File: config.mk
export PLATFORM = asap7
export DESIGN_NAME = register_universal
export DESIGN_NICKNAME = d
export VERILOG_FILES = /design/src/rtl/register_pkg.sv /design/src/rtl/register_byte_lane.sv /design/src/rtl/register_universal.sv
export SDC_FILE = /design/constraint.sdc
export NUM_CORES = 1
export LEC_CHECK = 0
export BUFFER_PORTS_ARGS = -buffer_cell BUFx2_ASAP7_75t_R
export CORE_MARGIN = 3
export CORE_UTILIZATION = 45
export CORNER = BC
export DETAILED_ROUTE_END_ITERATION = 6
export PLACE_DENSITY = 0.66
export SYNTH_ARGS = -nofsm -noshare
export SYNTH_HDL_FRONTEND = slang
export SYNTH_SLANG_ARGS = --single-unit
File: constraint.sdc
# times in ps, capacitances in fF
create_clock -name clock -period 260 [get_ports clock]
set_clock_uncertainty 15 [all_clocks]
set_input_delay 13 -clock clock [delete_from_list [all_inputs] [get_ports clock]]
set_output_delay 13 -clock clock [all_outputs]
set_load 1 [all_outputs]
File: src/rtl/register_pkg.sv
// rtl/register_pkg.sv - mode encoding and lane constants for register_universal
package register_pkg;

    localparam int LANE_WIDTH = 8;

    typedef enum logic [2:0] {
        MODE_HOLD = 3'b000,
        MODE_LOAD = 3'b001,
        MODE_INC  = 3'b010,
        MODE_DEC  = 3'b011,
        MODE_SHL  = 3'b100,
        MODE_SHR  = 3'b101,
        MODE_ROL  = 3'b110,
        MODE_ROR  = 3'b111
    } mode_t;

endpackage

File: src/rtl/register_byte_lane.sv
// rtl/register_byte_lane.sv - one 8-bit storage lane with enable and sync active-low clear
module register_byte_lane
    import register_pkg::*;
#(
    parameter logic [LANE_WIDTH-1:0] RESET_VALUE = '0
) (
    input  logic                  clock,
    input  logic                  clear_n,
    input  logic                  enable,
    input  logic [LANE_WIDTH-1:0] next,
    output logic [LANE_WIDTH-1:0] q
);

    always_ff @(posedge clock) begin
        if (!clear_n) begin
            q <= RESET_VALUE;
        end else if (enable) begin
            q <= next;
        end
    end

endmodule

File: src/rtl/register_universal.sv
// rtl/register_universal.sv - universal CPU register (load/inc/dec/shift/rotate); option REGISTER_UNIVERSAL_SHADOW_EN
module register_universal
    import register_pkg::*;
#(
    parameter int              WIDTH       = 16,
    parameter logic [WIDTH-1:0] RESET_VALUE = '0
) (
    input  logic                  clock,
    input  logic                  clear_n,
    input  logic                  clock_enable,
    input  logic [2:0]            mode,
    input  logic [WIDTH/8-1:0]    byte_en,
    input  logic [WIDTH-1:0]      d,
    input  logic                  serial_in,
`ifdef REGISTER_UNIVERSAL_SHADOW_EN
    input  logic                  save,
    input  logic                  restore,
`endif
    output logic [WIDTH-1:0]      q,
    output logic                  carry_out,
    output logic                  zero
);

    localparam int LANES = WIDTH / LANE_WIDTH;

    if ((WIDTH % LANE_WIDTH) != 0 || WIDTH < LANE_WIDTH) begin : g_bad_width
        $error("register_universal: WIDTH must be a non-zero multiple of 8");
    end

    localparam logic [WIDTH:0] ONE = {{WIDTH{1'b0}}, 1'b1};

    mode_t            op;
    logic [WIDTH:0]   sum_inc;
    logic [WIDTH:0]   sum_dec;
    logic [WIDTH-1:0] next_q;
    logic             next_carry;
    logic [LANES-1:0] lane_en;
    logic             restore_act;

    assign op      = mode_t'(mode);
    assign sum_inc = {1'b0, q} + ONE;
    assign sum_dec = {1'b0, q} - ONE;

`ifdef REGISTER_UNIVERSAL_SHADOW_EN
    logic [WIDTH-1:0] shadow;

    assign restore_act = restore;

    // Save captures the pre-update q, so save+restore naturally swaps.
    always_ff @(posedge clock) begin
        if (!clear_n) begin
            shadow <= RESET_VALUE;
        end else if (clock_enable && save) begin
            shadow <= q;
        end
    end
`else
    assign restore_act = 1'b0;
`endif

    always_comb begin
        next_q     = q;
        next_carry = carry_out;
        case (op)
            MODE_HOLD: begin
                next_q     = q;
                next_carry = carry_out;
            end
            MODE_LOAD: begin
                next_q     = d;
                next_carry = 1'b0;
            end
            MODE_INC: begin
                next_q     = sum_inc[WIDTH-1:0];
                next_carry = sum_inc[WIDTH];
            end
            MODE_DEC: begin
                next_q     = sum_dec[WIDTH-1:0];
                next_carry = sum_dec[WIDTH];
            end
            MODE_SHL: begin
                next_q     = {q[WIDTH-2:0], serial_in};
                next_carry = q[WIDTH-1];
            end
            MODE_SHR: begin
                next_q     = {serial_in, q[WIDTH-1:1]};
                next_carry = q[0];
            end
            MODE_ROL: begin
                next_q     = {q[WIDTH-2:0], q[WIDTH-1]};
                next_carry = q[WIDTH-1];
            end
            MODE_ROR: begin
                next_q     = {q[0], q[WIDTH-1:1]};
                next_carry = q[0];
            end
            default: begin
                next_q     = q;
                next_carry = carry_out;
            end
        endcase
`ifdef REGISTER_UNIVERSAL_SHADOW_EN
        if (restore_act) begin
            next_q     = shadow;
            next_carry = carry_out;
        end
`endif
    end

    // LOAD gates lanes by byte_en; every other operation rewrites the whole word.
    always_comb begin
        for (int i = 0; i < LANES; i++) begin
            lane_en[i] = clock_enable &&
                         (restore_act || (op != MODE_LOAD) || byte_en[i]);
        end
    end

    for (genvar i = 0; i < LANES; i++) begin : g_lane
        register_byte_lane #(
            .RESET_VALUE (RESET_VALUE[LANE_WIDTH*i +: LANE_WIDTH])
        ) u_lane (
            .clock   (clock),
            .clear_n (clear_n),
            .enable  (lane_en[i]),
            .next    (next_q[LANE_WIDTH*i +: LANE_WIDTH]),
            .q       (q[LANE_WIDTH*i +: LANE_WIDTH])
        );
    end

    always_ff @(posedge clock) begin
        if (!clear_n) begin
            carry_out <= 1'b0;
        end else if (clock_enable) begin
            carry_out <= next_carry;
        end
    end

    assign zero = (q == '0);

endmodule

==> load_flow_metrics.sql, run 1 <==
INSERT INTO impl_metrics (metric_group, metric, value, unit) VALUES
('logic_synthesis', 'syn-num-nets', '287', ''),
('outcome', 'outcome', 'finished, final reports clean', ''),
('power_and_ir_drop', 'power.share.combinational', '0.470', ''),
('global_route', 'globalRouteOverflowTotal', '0', ''),
('floorplan', 'core-area', '64.3', 'um2'),
('global_route', 'grt_start_max_net_pins', '18', ''),
('floorplan', 'start_util', '0.479', ''),
('logic_synthesis', 'ys.warnings.count', '1', ''),
('detailed_routing', 'vias_per_cell', '7.84', ''),
('detailed_routing', 'drt-total-wl', '858', 'um'),
('critical_path', 'critical-path-slowest-cell', 'DFFHQNx1_ASAP7_75t_R', ''),
('critical_path', 'end_kind', 'flip-flop', ''),
('critical_path', 'crit_required', '273', 'ps'),
('sta', 'grt_setup_unrepaired', 'false', ''),
('placed_design', 'place_hpwl', '661', 'um'),
('min_path', 'hold_path_startpoint', 'd[6]', ''),
('layout', 'finish.net_count', '322', ''),
('logic_synthesis', 'ys_types', '35', ''),
('sta', 'layout_min_cycle_time', '233', 'ps'),
('power_and_ir_drop', 'peakVddDrop', '0.00290', 'V'),
('logic_synthesis', 'synth_seq_cells', '17', ''),
('floorplan', 'die-width', '14.3', 'um'),
('power_and_ir_drop', 'total_switching_power', '139', 'uW'),
('layout', 'syn2layout_area_growth', '13.5', '%'),
('critical_path', 'worstSetupPathType', 'flip-flop to flip-flop', ''),
('sta', 'timing.slew.headroom', '0.731', ''),
('critical_path', 'critPathTopFamily', 'simple AND/OR/NAND/NOR gates', ''),
('sta', 'postLayoutSetupSlackWorst', '27.5', 'ps'),
('critical_path', 'timing.critical_path.from', 'g_lane[0].u_lane.q[4]', ''),
('sta', 'fmax', '4.30', 'GHz'),
('floorplan', 'die_y', '14.3', 'um'),
('cts', 'cts-buffers-inserted', '3', ''),
('logic_synthesis', 'synth-async-reset-ratio', '0', ''),
('global_route', 'grt_util_all_layers', '0.0493', ''),
('detailed_routing', 'routed_wire_length_per_instance', '2.42', 'um'),
('logic_synthesis', 'netlist_top_cells_area', 'DFFHQNx1_ASAP7_75t_R (16%), AO221x1_ASAP7_75t_R (7.1%), OA21x2_ASAP7_75t_R (6.0%)', ''),
('placed_design', 'placed_standard_cell_area', '34.2', 'um2'),
('logic_synthesis', 'synth_most_common_cell', 'INVx1_ASAP7_75t_R', ''),
('critical_path', 'reg_to_reg_critical_path_startpoint', 'g_lane[0].u_lane.q[4]', ''),
('cts', 'clock_tree.htree_level_count', '1', ''),
('placed_design', 'numPortBuffers', '42', ''),
('cts', 'cts.root.buffer_cell', 'BUFx2_ASAP7_75t_R', ''),
('power_and_ir_drop', 'leakagePower', '20.9', 'nW'),
('global_route', 'grt_pass1_wl', '1.33', 'mm'),
('cts', 'tritoncts_num_sinks', '17', ''),
('logic_synthesis', 'syn-mean-instance-area', '0.118', 'um2'),
('detailed_routing', 'postRouteAntennaNets', '0', ''),
('sta', 'worst_slew_pin_slew', '85.9', 'ps'),
('cts', 'clk_path_buf_depth', '2', ''),
('sta', 'finalHoldViolCount', '0', ''),
('job', 'drv_cap', '0', ''),
('logic_synthesis', 'netlist_instances', '262', ''),
('logic_synthesis', 'ys_seq_area_frac', '0.161', ''),
('sta', 'slew_violations', '0', ''),
('sta', 'setup-tns-final', '0', 'ps'),
('power_and_ir_drop', 'power.share.switching', '0.360', ''),
('critical_path', 'worst_setup_path_start_kind', 'flip-flop', ''),
('power_and_ir_drop', 'power.share.sequential', '0.324', ''),
('placed_design', 'place_congestion', '0.573', ''),
('cts', 'tritoncts', 'done', ''),
('cts', 'clkLatencyLatePin', '35', 'ps'),
('sta', 'layout_worst_path_cycle_share', '0.894', ''),
('global_route', 'grt_pass1_vias', '2456', ''),
('floorplan', 'std_cell_rows', '29', ''),
('layout', 'drive_gt1_frac', '0.443', ''),
('detailed_routing', 'first_pass_iteration_count_of_the_detailed_router', '4', ''),
('critical_path', 'path_buf_inv', '1', ''),
('power_and_ir_drop', 'cellInternalPower', '246', 'uW'),
('power_and_ir_drop', 'clkPwrFrac', '0.206', ''),
('logic_synthesis', 'synth_top_cells_by_count', 'INVx1_ASAP7_75t_R (23), OA21x2_ASAP7_75t_R (18), DFFHQNx1_ASAP7_75t_R (17)', ''),
('sta', 'setup_violations', '0', '');
## final cells by class
type,count,area (um2),area share
flip-flops and latches,17,4.96,0.142
repair buffers,56,4.23,0.121
inverters,24,1.06,0.0305
multi-input cells,195,22.6,0.645
well taps,58,1.69,0.0484
clock buffers,4,0.452,0.0129
## power by group through the flow
| stage | clock [mW] | combinational [mW] | sequential [mW] |
|---|---|---|---|
| after floorplan | 0 | 0.161 | 0.118 |
| after global placement | 0 | 0.179 | 0.128 |
| after detailed placement | 0 | 0.179 | 0.128 |
| after CTS | 0.0797 | 0.181 | 0.125 |
| after global routing | 0.0825 | 0.189 | 0.126 |
| final | 0.0793 | 0.181 | 0.125 |
## what timing repair did
| action | in CTS | in global routing |
|---|---|---|
| gates resized for setup | 0 | 0 |
| endpoints found under the hold margin | 7 | 0 |
| endpoints found under the setup margin | 0 | 0 |
| hold buffers | 4 | 0 |
## tightest hold or removal path: cells and delay by family
family          cells  cell delay [ps]
compound gates      3               44
buf+inv             1               10
## cells by family (layout without fill, tap and decap cells)
| group | after synthesis | in the layout | synth area share |
|---|---|---|---|
| buf+inv | 50 | 84 | 0.107 |
| compound gates | 93 | 93 | 0.395 |
| simple gates | 90 | 90 | 0.274 |
| xor+xnor | 12 | 12 | 0.0634 |
| flops | 17 | 17 | 0.161 |
## path summary, 6_finish.rpt
| check | to | cells after the start | slack [ps] |
|---|---|---|---|
| hold reg to reg | g_lane[1].u_lane.q[1] | 2 | 51 |
| setup / recovery | carry_out | 6 | 27 |
| hold / removal | g_lane[0].u_lane.q[6] | 4 | 4 |
| setup reg to reg | carry_out | 6 | 27 |
## cells in the final DEF, fill, tap and decap left out, drive strengths merged, types with 11 or more instances in the layout
cell    instances
AND2           16
AND3           14
AO21           13
AO221          15
BUF            60
DFFHQN         17
INV            24
NAND2          12
OA21           18
XNOR2          11
## stage by stage
step	total power, mW	utilization	instances	hold slack [ps]
2_1_floorplan	0.279	-	262	2.70
3_3_place_gp	0.307	0.532	346	30.6
3_5_place_dp	0.307	0.532	346	31.6
4_1_cts	0.385	0.544	354	2.33
5_1_grt	0.397	0.544	354	2.51
6_report	0.385	0.544	354	3.62
## sequential cells by signal (all words and copies together), names as in the netlist
signal,count
g_lane.u_lane.q,16
carry_out,1
## layer usage
metal	routed length, um	track usage	share of wire	vias to the layer above
M7	0	0	0	-
M6	0	0	0	0
M5	24	0.0108	0.028	0
M4	130	0.0301	0.15	22
M3	388	0.0883	0.45	198
M2	315	0.111	0.37	1499
M1	-	-	-	1056
Note: power is estimated with default switching activity, not from simulation.
==> run 2, diff against run 1 <==
- BUFFER_PORTS_ARGS: -buffer_cell BUFx2_ASAP7_75t_R -> -buffer_cell BUFx4_ASAP7_75t_R
- CORE_ASPECT_RATIO: not set -> 0.9
==> load_flow_metrics.sql, run 2 (synthesized netlist as in run 1, its figures left out) <==
INSERT INTO impl_metrics (metric_group, metric, value, unit) VALUES
('layout', 'largest_register_ff_count', '16', ''),
('layout', 'count_of_placed_standard_cells_in_the_final_layout_fillers_left_out', '348', ''),
('critical_path', 'crit_required', '232', 'ps'),
('cts', 'tritoncts', 'done', ''),
('placed_design', 'post-place-cells', '341', ''),
('critical_path', 'reg_to_reg_critical_path_startpoint', 'g_lane[0].u_lane.q[2]', ''),
('sta', 'setup-tns-final', '0', 'ps'),
('min_path', 'min_path_type', 'input port to flip-flop', ''),
('power_and_ir_drop', 'peakVddDrop', '0.00219', 'V'),
('detailed_routing', 'first_pass_iteration_count_of_the_detailed_router', '4', ''),
('detailed_routing', 'route.layer.m2.wl', '336', 'um'),
('layout', 'syn2layout_area_growth', '15.7', '%'),
('outcome', 'outcome', 'finished, final reports clean', ''),
('floorplan', 'die-width', '14.7', 'um'),
('sta', 'timing.slew.headroom', '0.742', ''),
('critical_path', 'worstReg2RegEnd', 'carry_out', ''),
('layout', 'antenna-diode-count', '0', ''),
('layout', 'reg_top3', 'g_lane.u_lane.q x16, carry_out x1', ''),
('detailed_routing', 'wl_m3', '350', 'um'),
('global_route', 'grt_util_all_layers', '0.0478', ''),
('placed_design', 'place_congestion', '0.561', ''),
('global_route', 'grt_pass1_vias', '2379', ''),
('sta', 'layout_min_cycle_time', '235', 'ps'),
('critical_path', 'worstSetupPathType', 'flip-flop to primary output', ''),
('detailed_routing', 'postRouteAntennaNets', '0', ''),
('placed_design', 'numPortBuffers', '42', ''),
('detailed_routing', 'm4_wirelength', '122', 'um'),
('cts', 'cts-buffers-inserted', '3', ''),
('detailed_routing', 'vias_per_cell', '7.87', ''),
('critical_path', 'critical_path_peak_fanout', '9', ''),
('layout', 'commonest_cells_after_routing_fill_and_taps_aside', 'BUFx4_ASAP7_75t_R (42), INVx1_ASAP7_75t_R (23), OA21x2_ASAP7_75t_R (18)', ''),
('critical_path', 'end_kind', 'primary output', ''),
('detailed_routing', 'drt-initial-drc-count', '54', ''),
('floorplan', 'die_y', '13.8', 'um'),
('detailed_routing', 'route.vias.total', '2739', ''),
('floorplan', 'num_io_pins', '43', ''),
('critical_path', 'worst_setup_path_start_kind', 'flip-flop', ''),
('detailed_routing', 'drt-total-wl', '834', 'um'),
('sta', 'finalHoldViolCount', '0', ''),
('placed_design', 'place_hpwl', '639', 'um'),
('sta', 'slew_violations', '0', ''),
('cts', 'cts.root.buffer_cell', 'BUFx2_ASAP7_75t_R', ''),
('cts', 'tritoncts_num_sinks', '17', ''),
('layout', 'fillerInstances', '388', ''),
('power_and_ir_drop', 'cellPowerDensity', '10400', 'mW/mm2'),
('cts', 'clkLatencyLatePin', '35', 'ps'),
('sta', 'worst_slew_pin_slew', '82.6', 'ps'),
('cts', 'clk_path_buf_depth', '2', ''),
('sta', 'layout_worst_path_cycle_share', '0.904', ''),
('layout', 'drive_gt1_frac', '0.435', ''),
('global_route', 'grt_start_max_net_pins', '21', ''),
('layout', 'largest-register', 'g_lane.u_lane.q', ''),
('job', 'drv_cap', '0', ''),
('critical_path', 'timing.critical_path.to', 'zero', ''),
('critical_path', 'critPathArrivalTime', '207', 'ps'),
('cts', 'clock_tree.htree_level_count', '1', ''),
('sta', 'fmax', '4.25', 'GHz'),
('layout', 'finish.net_count', '318', ''),
('global_route', 'globalRouteOverflowTotal', '0', ''),
('critical_path', 'ff2ff_path_depth', '6', ''),
('floorplan', 'start_util', '0.468', ''),
('floorplan', 'std_cell_rows', '28', ''),
('floorplan', 'core-area', '65.7', 'um2'),
('cts', 'clk_pin_slew', '26', 'ps'),
('critical_path', 'r2r_setup_slack', '27', 'ps'),
('power_and_ir_drop', 'leakagePower', '21.8', 'nW'),
('cts', 'cts_repair_resizes', '0', ''),
('sta', 'setup_violations', '0', ''),
('floorplan', 'fp.dieArea', '204', 'um2'),
('critical_path', 'timing.critical_path.from', 'g_lane[0].u_lane.q[2]', ''),
('detailed_routing', 'detail_route.drc_violations', '0', ''),
('sta', 'grt_setup_unrepaired', 'false', ''),
('global_route', 'grt_pass1_wl', '1.27', 'mm'),
('detailed_routing', 'routed_wire_length_per_instance', '2.40', 'um'),
('layout', 'final_common_cell', 'BUFx4_ASAP7_75t_R', '');
==> run 2: cell count changes in the layout (fill, tap and decap cells not counted) <==
cell / previous run / this run
BUFx12_ASAP7_75t_R: 1 / 0
BUFx2_ASAP7_75t_R: 49 / 7
BUFx3_ASAP7_75t_R: 10 / 7
BUFx4_ASAP7_75t_R: 0 / 42
==> run 2: layer usage <==
metal	part of all wire	vias to the layer above	GRT usage
M2	0.40	1493	0.112
M3	0.42	173	0.0811
M4	0.15	24	0.0305
M7	0	-	0
M1	-	1049	-
M5	0.030	0	0.0111
M6	0	0	0
==> run 2: power by group <==
group / leakage (nW) / switching, mW / internal, mW
registers: 2.75 / 0.0144 / 0.109
logic: 18.9 / 0.0856 / 0.104
clock network: 0.174 / 0.0354 / 0.0206
==> run 2: worst min-delay path by stage <==
stage	cells past startpoint	to	start	slack, ps
4_1_cts	3	g_lane[1].u_lane.q[0]	clear_n	2
5_1_grt	3	g_lane[1].u_lane.q[0]	clear_n	3
2_1_floorplan	2	g_lane[0].u_lane.q[5]	clear_n	3
3_5_place_dp	2	carry_out	clear_n	28
3_3_place_gp	2	carry_out	clear_n	29
6_report	3	g_lane[1].u_lane.q[0]	clear_n	2
==> run 2: area by class of cell <==
type,instances,area (um2),share of cell area
clock buffers,4,0.292,0.00819
inverters,24,1.06,0.0299
multi-input cells,195,22.6,0.633
flip-flops and latches,17,4.96,0.139
well taps,56,1.63,0.0458
repair buffers,52,5.12,0.144
==> run 2: critical path, stage by stage (launching register included) <==
cell,delay (ps)
DFFHQNx1_ASAP7_75t_R,58
AND4x1_ASAP7_75t_R,47
AND3x1_ASAP7_75t_R,29
AND3x1_ASAP7_75t_R,19
BUFx4_ASAP7_75t_R,18
==> run 2: metrics by stage <==
step	utilization	hold WS [ps]	total power [mW]	setup slack (ps)	instance area (um2)
after global routing	0.542	2.65	0.381	17.7	35.6
after global placement	0.534	28.7	0.316	33.5	35.1
after detailed placement	0.534	28.0	0.316	31.5	35.1
final	0.542	2.11	0.369	24.9	35.6
after floorplan	-	2.70	0.279	44.1	30.8
after CTS	0.542	1.56	0.369	25.2	35.6
==> run 2: timing repair <==
action	CTS	global route
hold buffers	3	0
setup buffers	0	0
endpoints found under the hold margin	6	0
==> run 3, diff against run 2 <==
- CORE_UTILIZATION: 45 -> 57
- PLACE_DENSITY: 0.66 -> 0.8
==> load_flow_metrics.sql, run 3 (synthesized netlist as in run 1, its figures left out) <==
INSERT INTO impl_metrics (metric_group, metric, value, unit) VALUES
('placed_design', 'placed_standard_cell_area', '34.8', 'um2'),
('critical_path', 'timing.critical_path.to', 'zero', ''),
('cts', 'clkLatencyLatePin', '36', 'ps'),
('min_path', 'hold_path_startpoint', 'clear_n', ''),
('floorplan', 'die_y', '13.0', 'um'),
('critical_path', 'worstSetupPathType', 'flip-flop to primary output', ''),
('cts', 'tritoncts_num_sinks', '17', ''),
('critical_path', 'r2r_setup_slack', '34', 'ps'),
('layout', 'commonest_cells_after_routing_fill_and_taps_aside', 'BUFx4_ASAP7_75t_R (42), INVx1_ASAP7_75t_R (23), OA21x2_ASAP7_75t_R (18)', ''),
('power_and_ir_drop', 'peakVddDrop', '0.00257', 'V'),
('critical_path', 'worstReg2RegEnd', 'g_lane[1].u_lane.q[6]', ''),
('floorplan', 'num_io_pins', '43', ''),
('detailed_routing', 'postRouteAntennaNets', '0', ''),
('layout', 'largest-register', 'g_lane.u_lane.q', ''),
('detailed_routing', 'drt-total-wl', '816', 'um'),
('floorplan', 'die-width', '13.7', 'um'),
('critical_path', 'critical_path_peak_fanout', '9', ''),
('cts', 'clk_pin_slew', '27', 'ps'),
('layout', 'syn2layout_area_growth', '15.2', '%'),
('detailed_routing', 'drt-initial-drc-count', '149', ''),
('placed_design', 'place_hpwl', '622', 'um'),
('placed_design', 'numPortBuffers', '42', ''),
('global_route', 'grt_start_max_net_pins', '21', ''),
('layout', 'reg_top3', 'g_lane.u_lane.q x16, carry_out x1', ''),
('cts', 'post-cts-setup-buffer-count', '0', ''),
('floorplan', 'start_util', '0.615', ''),
('sta', 'fmax', '4.27', 'GHz'),
('global_route', 'grt_util_all_layers', '0.0533', ''),
('min_path', 'min_path_type', 'input port to flip-flop', ''),
('layout', 'final_common_cell', 'BUFx4_ASAP7_75t_R', ''),
('layout', 'final_design_area_no_fill', '35.5', 'um2'),
('floorplan', 'core-area', '50.0', 'um2'),
('sta', 'finalHoldViolCount', '0', ''),
('sta', 'layout_worst_path_cycle_share', '0.901', ''),
('job', 'drv_cap', '0', ''),
('outcome', 'outcome', 'finished, final reports clean', ''),
('sta', 'setup-tns-final', '0', 'ps'),
('layout', 'core_utilization_of_the_finished_layout', '0.709', ''),
('cts', 'clock_tree.htree_level_count', '1', ''),
('floorplan', 'std_cell_rows', '24', ''),
('sta', 'timing.slew.headroom', '0.742', ''),
('global_route', 'globalRouteOverflowTotal', '0', ''),
('detailed_routing', 'detail_route.drc_violations', '0', ''),
('power_and_ir_drop', 'cellPowerDensity', '11000', 'mW/mm2'),
('critical_path', 'critPathArrivalTime', '206', 'ps'),
('sta', 'slew_violations', '0', ''),
('detailed_routing', 'routed_wire_length_per_instance', '2.41', 'um'),
('global_route', 'grt_pass1_wl', '1.26', 'mm'),
('critical_path', 'worst_setup_path_start_kind', 'flip-flop', ''),
('floorplan', 'fp.dieArea', '178', 'um2'),
('layout', 'antenna-diode-count', '0', ''),
('cts', 'clk_path_buf_depth', '2', ''),
('global_route', 'grt_pass1_vias', '2411', ''),
('cts', 'cts.root.buffer_cell', 'BUFx2_ASAP7_75t_R', ''),
('sta', 'layout_min_cycle_time', '234', 'ps'),
('sta', 'worst_slew_pin_slew', '82.7', 'ps'),
('detailed_routing', 'route.vias.total', '2769', ''),
('cts', 'cts-buffers-inserted', '3', ''),
('placed_design', 'place_congestion', '0.534', ''),
('layout', 'largest_register_ff_count', '16', ''),
('sta', 'setup_violations', '0', ''),
('detailed_routing', 'first_pass_iteration_count_of_the_detailed_router', '4', ''),
('critical_path', 'ff2ff_path_depth', '5', ''),
('sta', 'holdWs', '1.48', 'ps'),
('detailed_routing', 'vias_per_cell', '8.17', ''),
('critical_path', 'timing.critical_path.from', 'g_lane[0].u_lane.q[2]', ''),
('critical_path', 'reg_to_reg_critical_path_startpoint', 'g_lane[0].u_lane.q[3]', ''),
('layout', 'finish.net_count', '317', ''),
('critical_path', 'crit_required', '232', 'ps'),
('sta', 'grt_setup_unrepaired', 'false', ''),
('cts', 'tritoncts', 'done', ''),
('layout', 'drive_gt1_frac', '0.433', ''),
('power_and_ir_drop', 'leakagePower', '21.9', 'nW'),
('critical_path', 'end_kind', 'primary output', '');
## run 3: cell types whose count changed in the layout (fill, tap and decap cells not counted), sizes merged
cell,change
BUF,-1
## run 3: worst min-delay path by stage
| stage | endpoint | depth (start not counted) | slack (ps) |
|---|---|---|---|
| after global placement | carry_out | 2 | 28 |
| after global routing | g_lane[1].u_lane.q[0] | 3 | 1 |
| after detailed placement | carry_out | 2 | 28 |
| after CTS | g_lane[1].u_lane.q[0] | 3 | 0.4 |
| final | g_lane[1].u_lane.q[0] | 3 | 1 |
| after floorplan | g_lane[0].u_lane.q[5] | 2 | 3 |
## run 3: area by class of cell
cell class	count	area [um2]
well taps	48	1.40
fillers	300	14.6
flip-flops and latches	17	4.96
inverters	24	1.06
clock buffers	4	0.452
multi-input cells	195	22.6
repair buffers	51	5.03
## run 3: power by group
group,total [mW],internal [mW],switching [mW]
logic,0.187,0.103,0.0840
clock network,0.0781,0.0416,0.0365
registers,0.126,0.109,0.0165
## run 3: what timing repair did
item / CTS / global route
hold endpoints to repair: 10 / 0
gates resized for setup: 0 / 0
hold buffers: 3 / 0
## run 3: per-stage QoR
step / power, mW / cells / setup slack, ps
detailed placement: 0.315 / 332 / 31.2
global placement: 0.314 / 332 / 34.0
floorplan: 0.279 / 262 / 44.1
finish: 0.391 / 339 / 25.7
CTS: 0.390 / 339 / 26.1
global route: 0.402 / 339 / 18.6
## run 3: critical path: stages (launching register included)
cell	delay, ps
DFFHQNx1_ASAP7_75t_R	58
AND4x1_ASAP7_75t_R	47
AND3x1_ASAP7_75t_R	29
AND3x1_ASAP7_75t_R	19
BUFx4_ASAP7_75t_R	18
## run 3: layer usage
| layer | global-route usage | vias to the layer above | routed length (um) |
|---|---|---|---|
| M3 | 0.0986 | 216 | 361 |
| M2 | 0.118 | 1487 | 297 |
| M7 | 0 | - | 0 |
| M6 | 0 | 0 | 0 |
| M5 | 0.0101 | 0 | 20 |
| M4 | 0.0315 | 20 | 137 |
| M1 | - | 1046 | - |
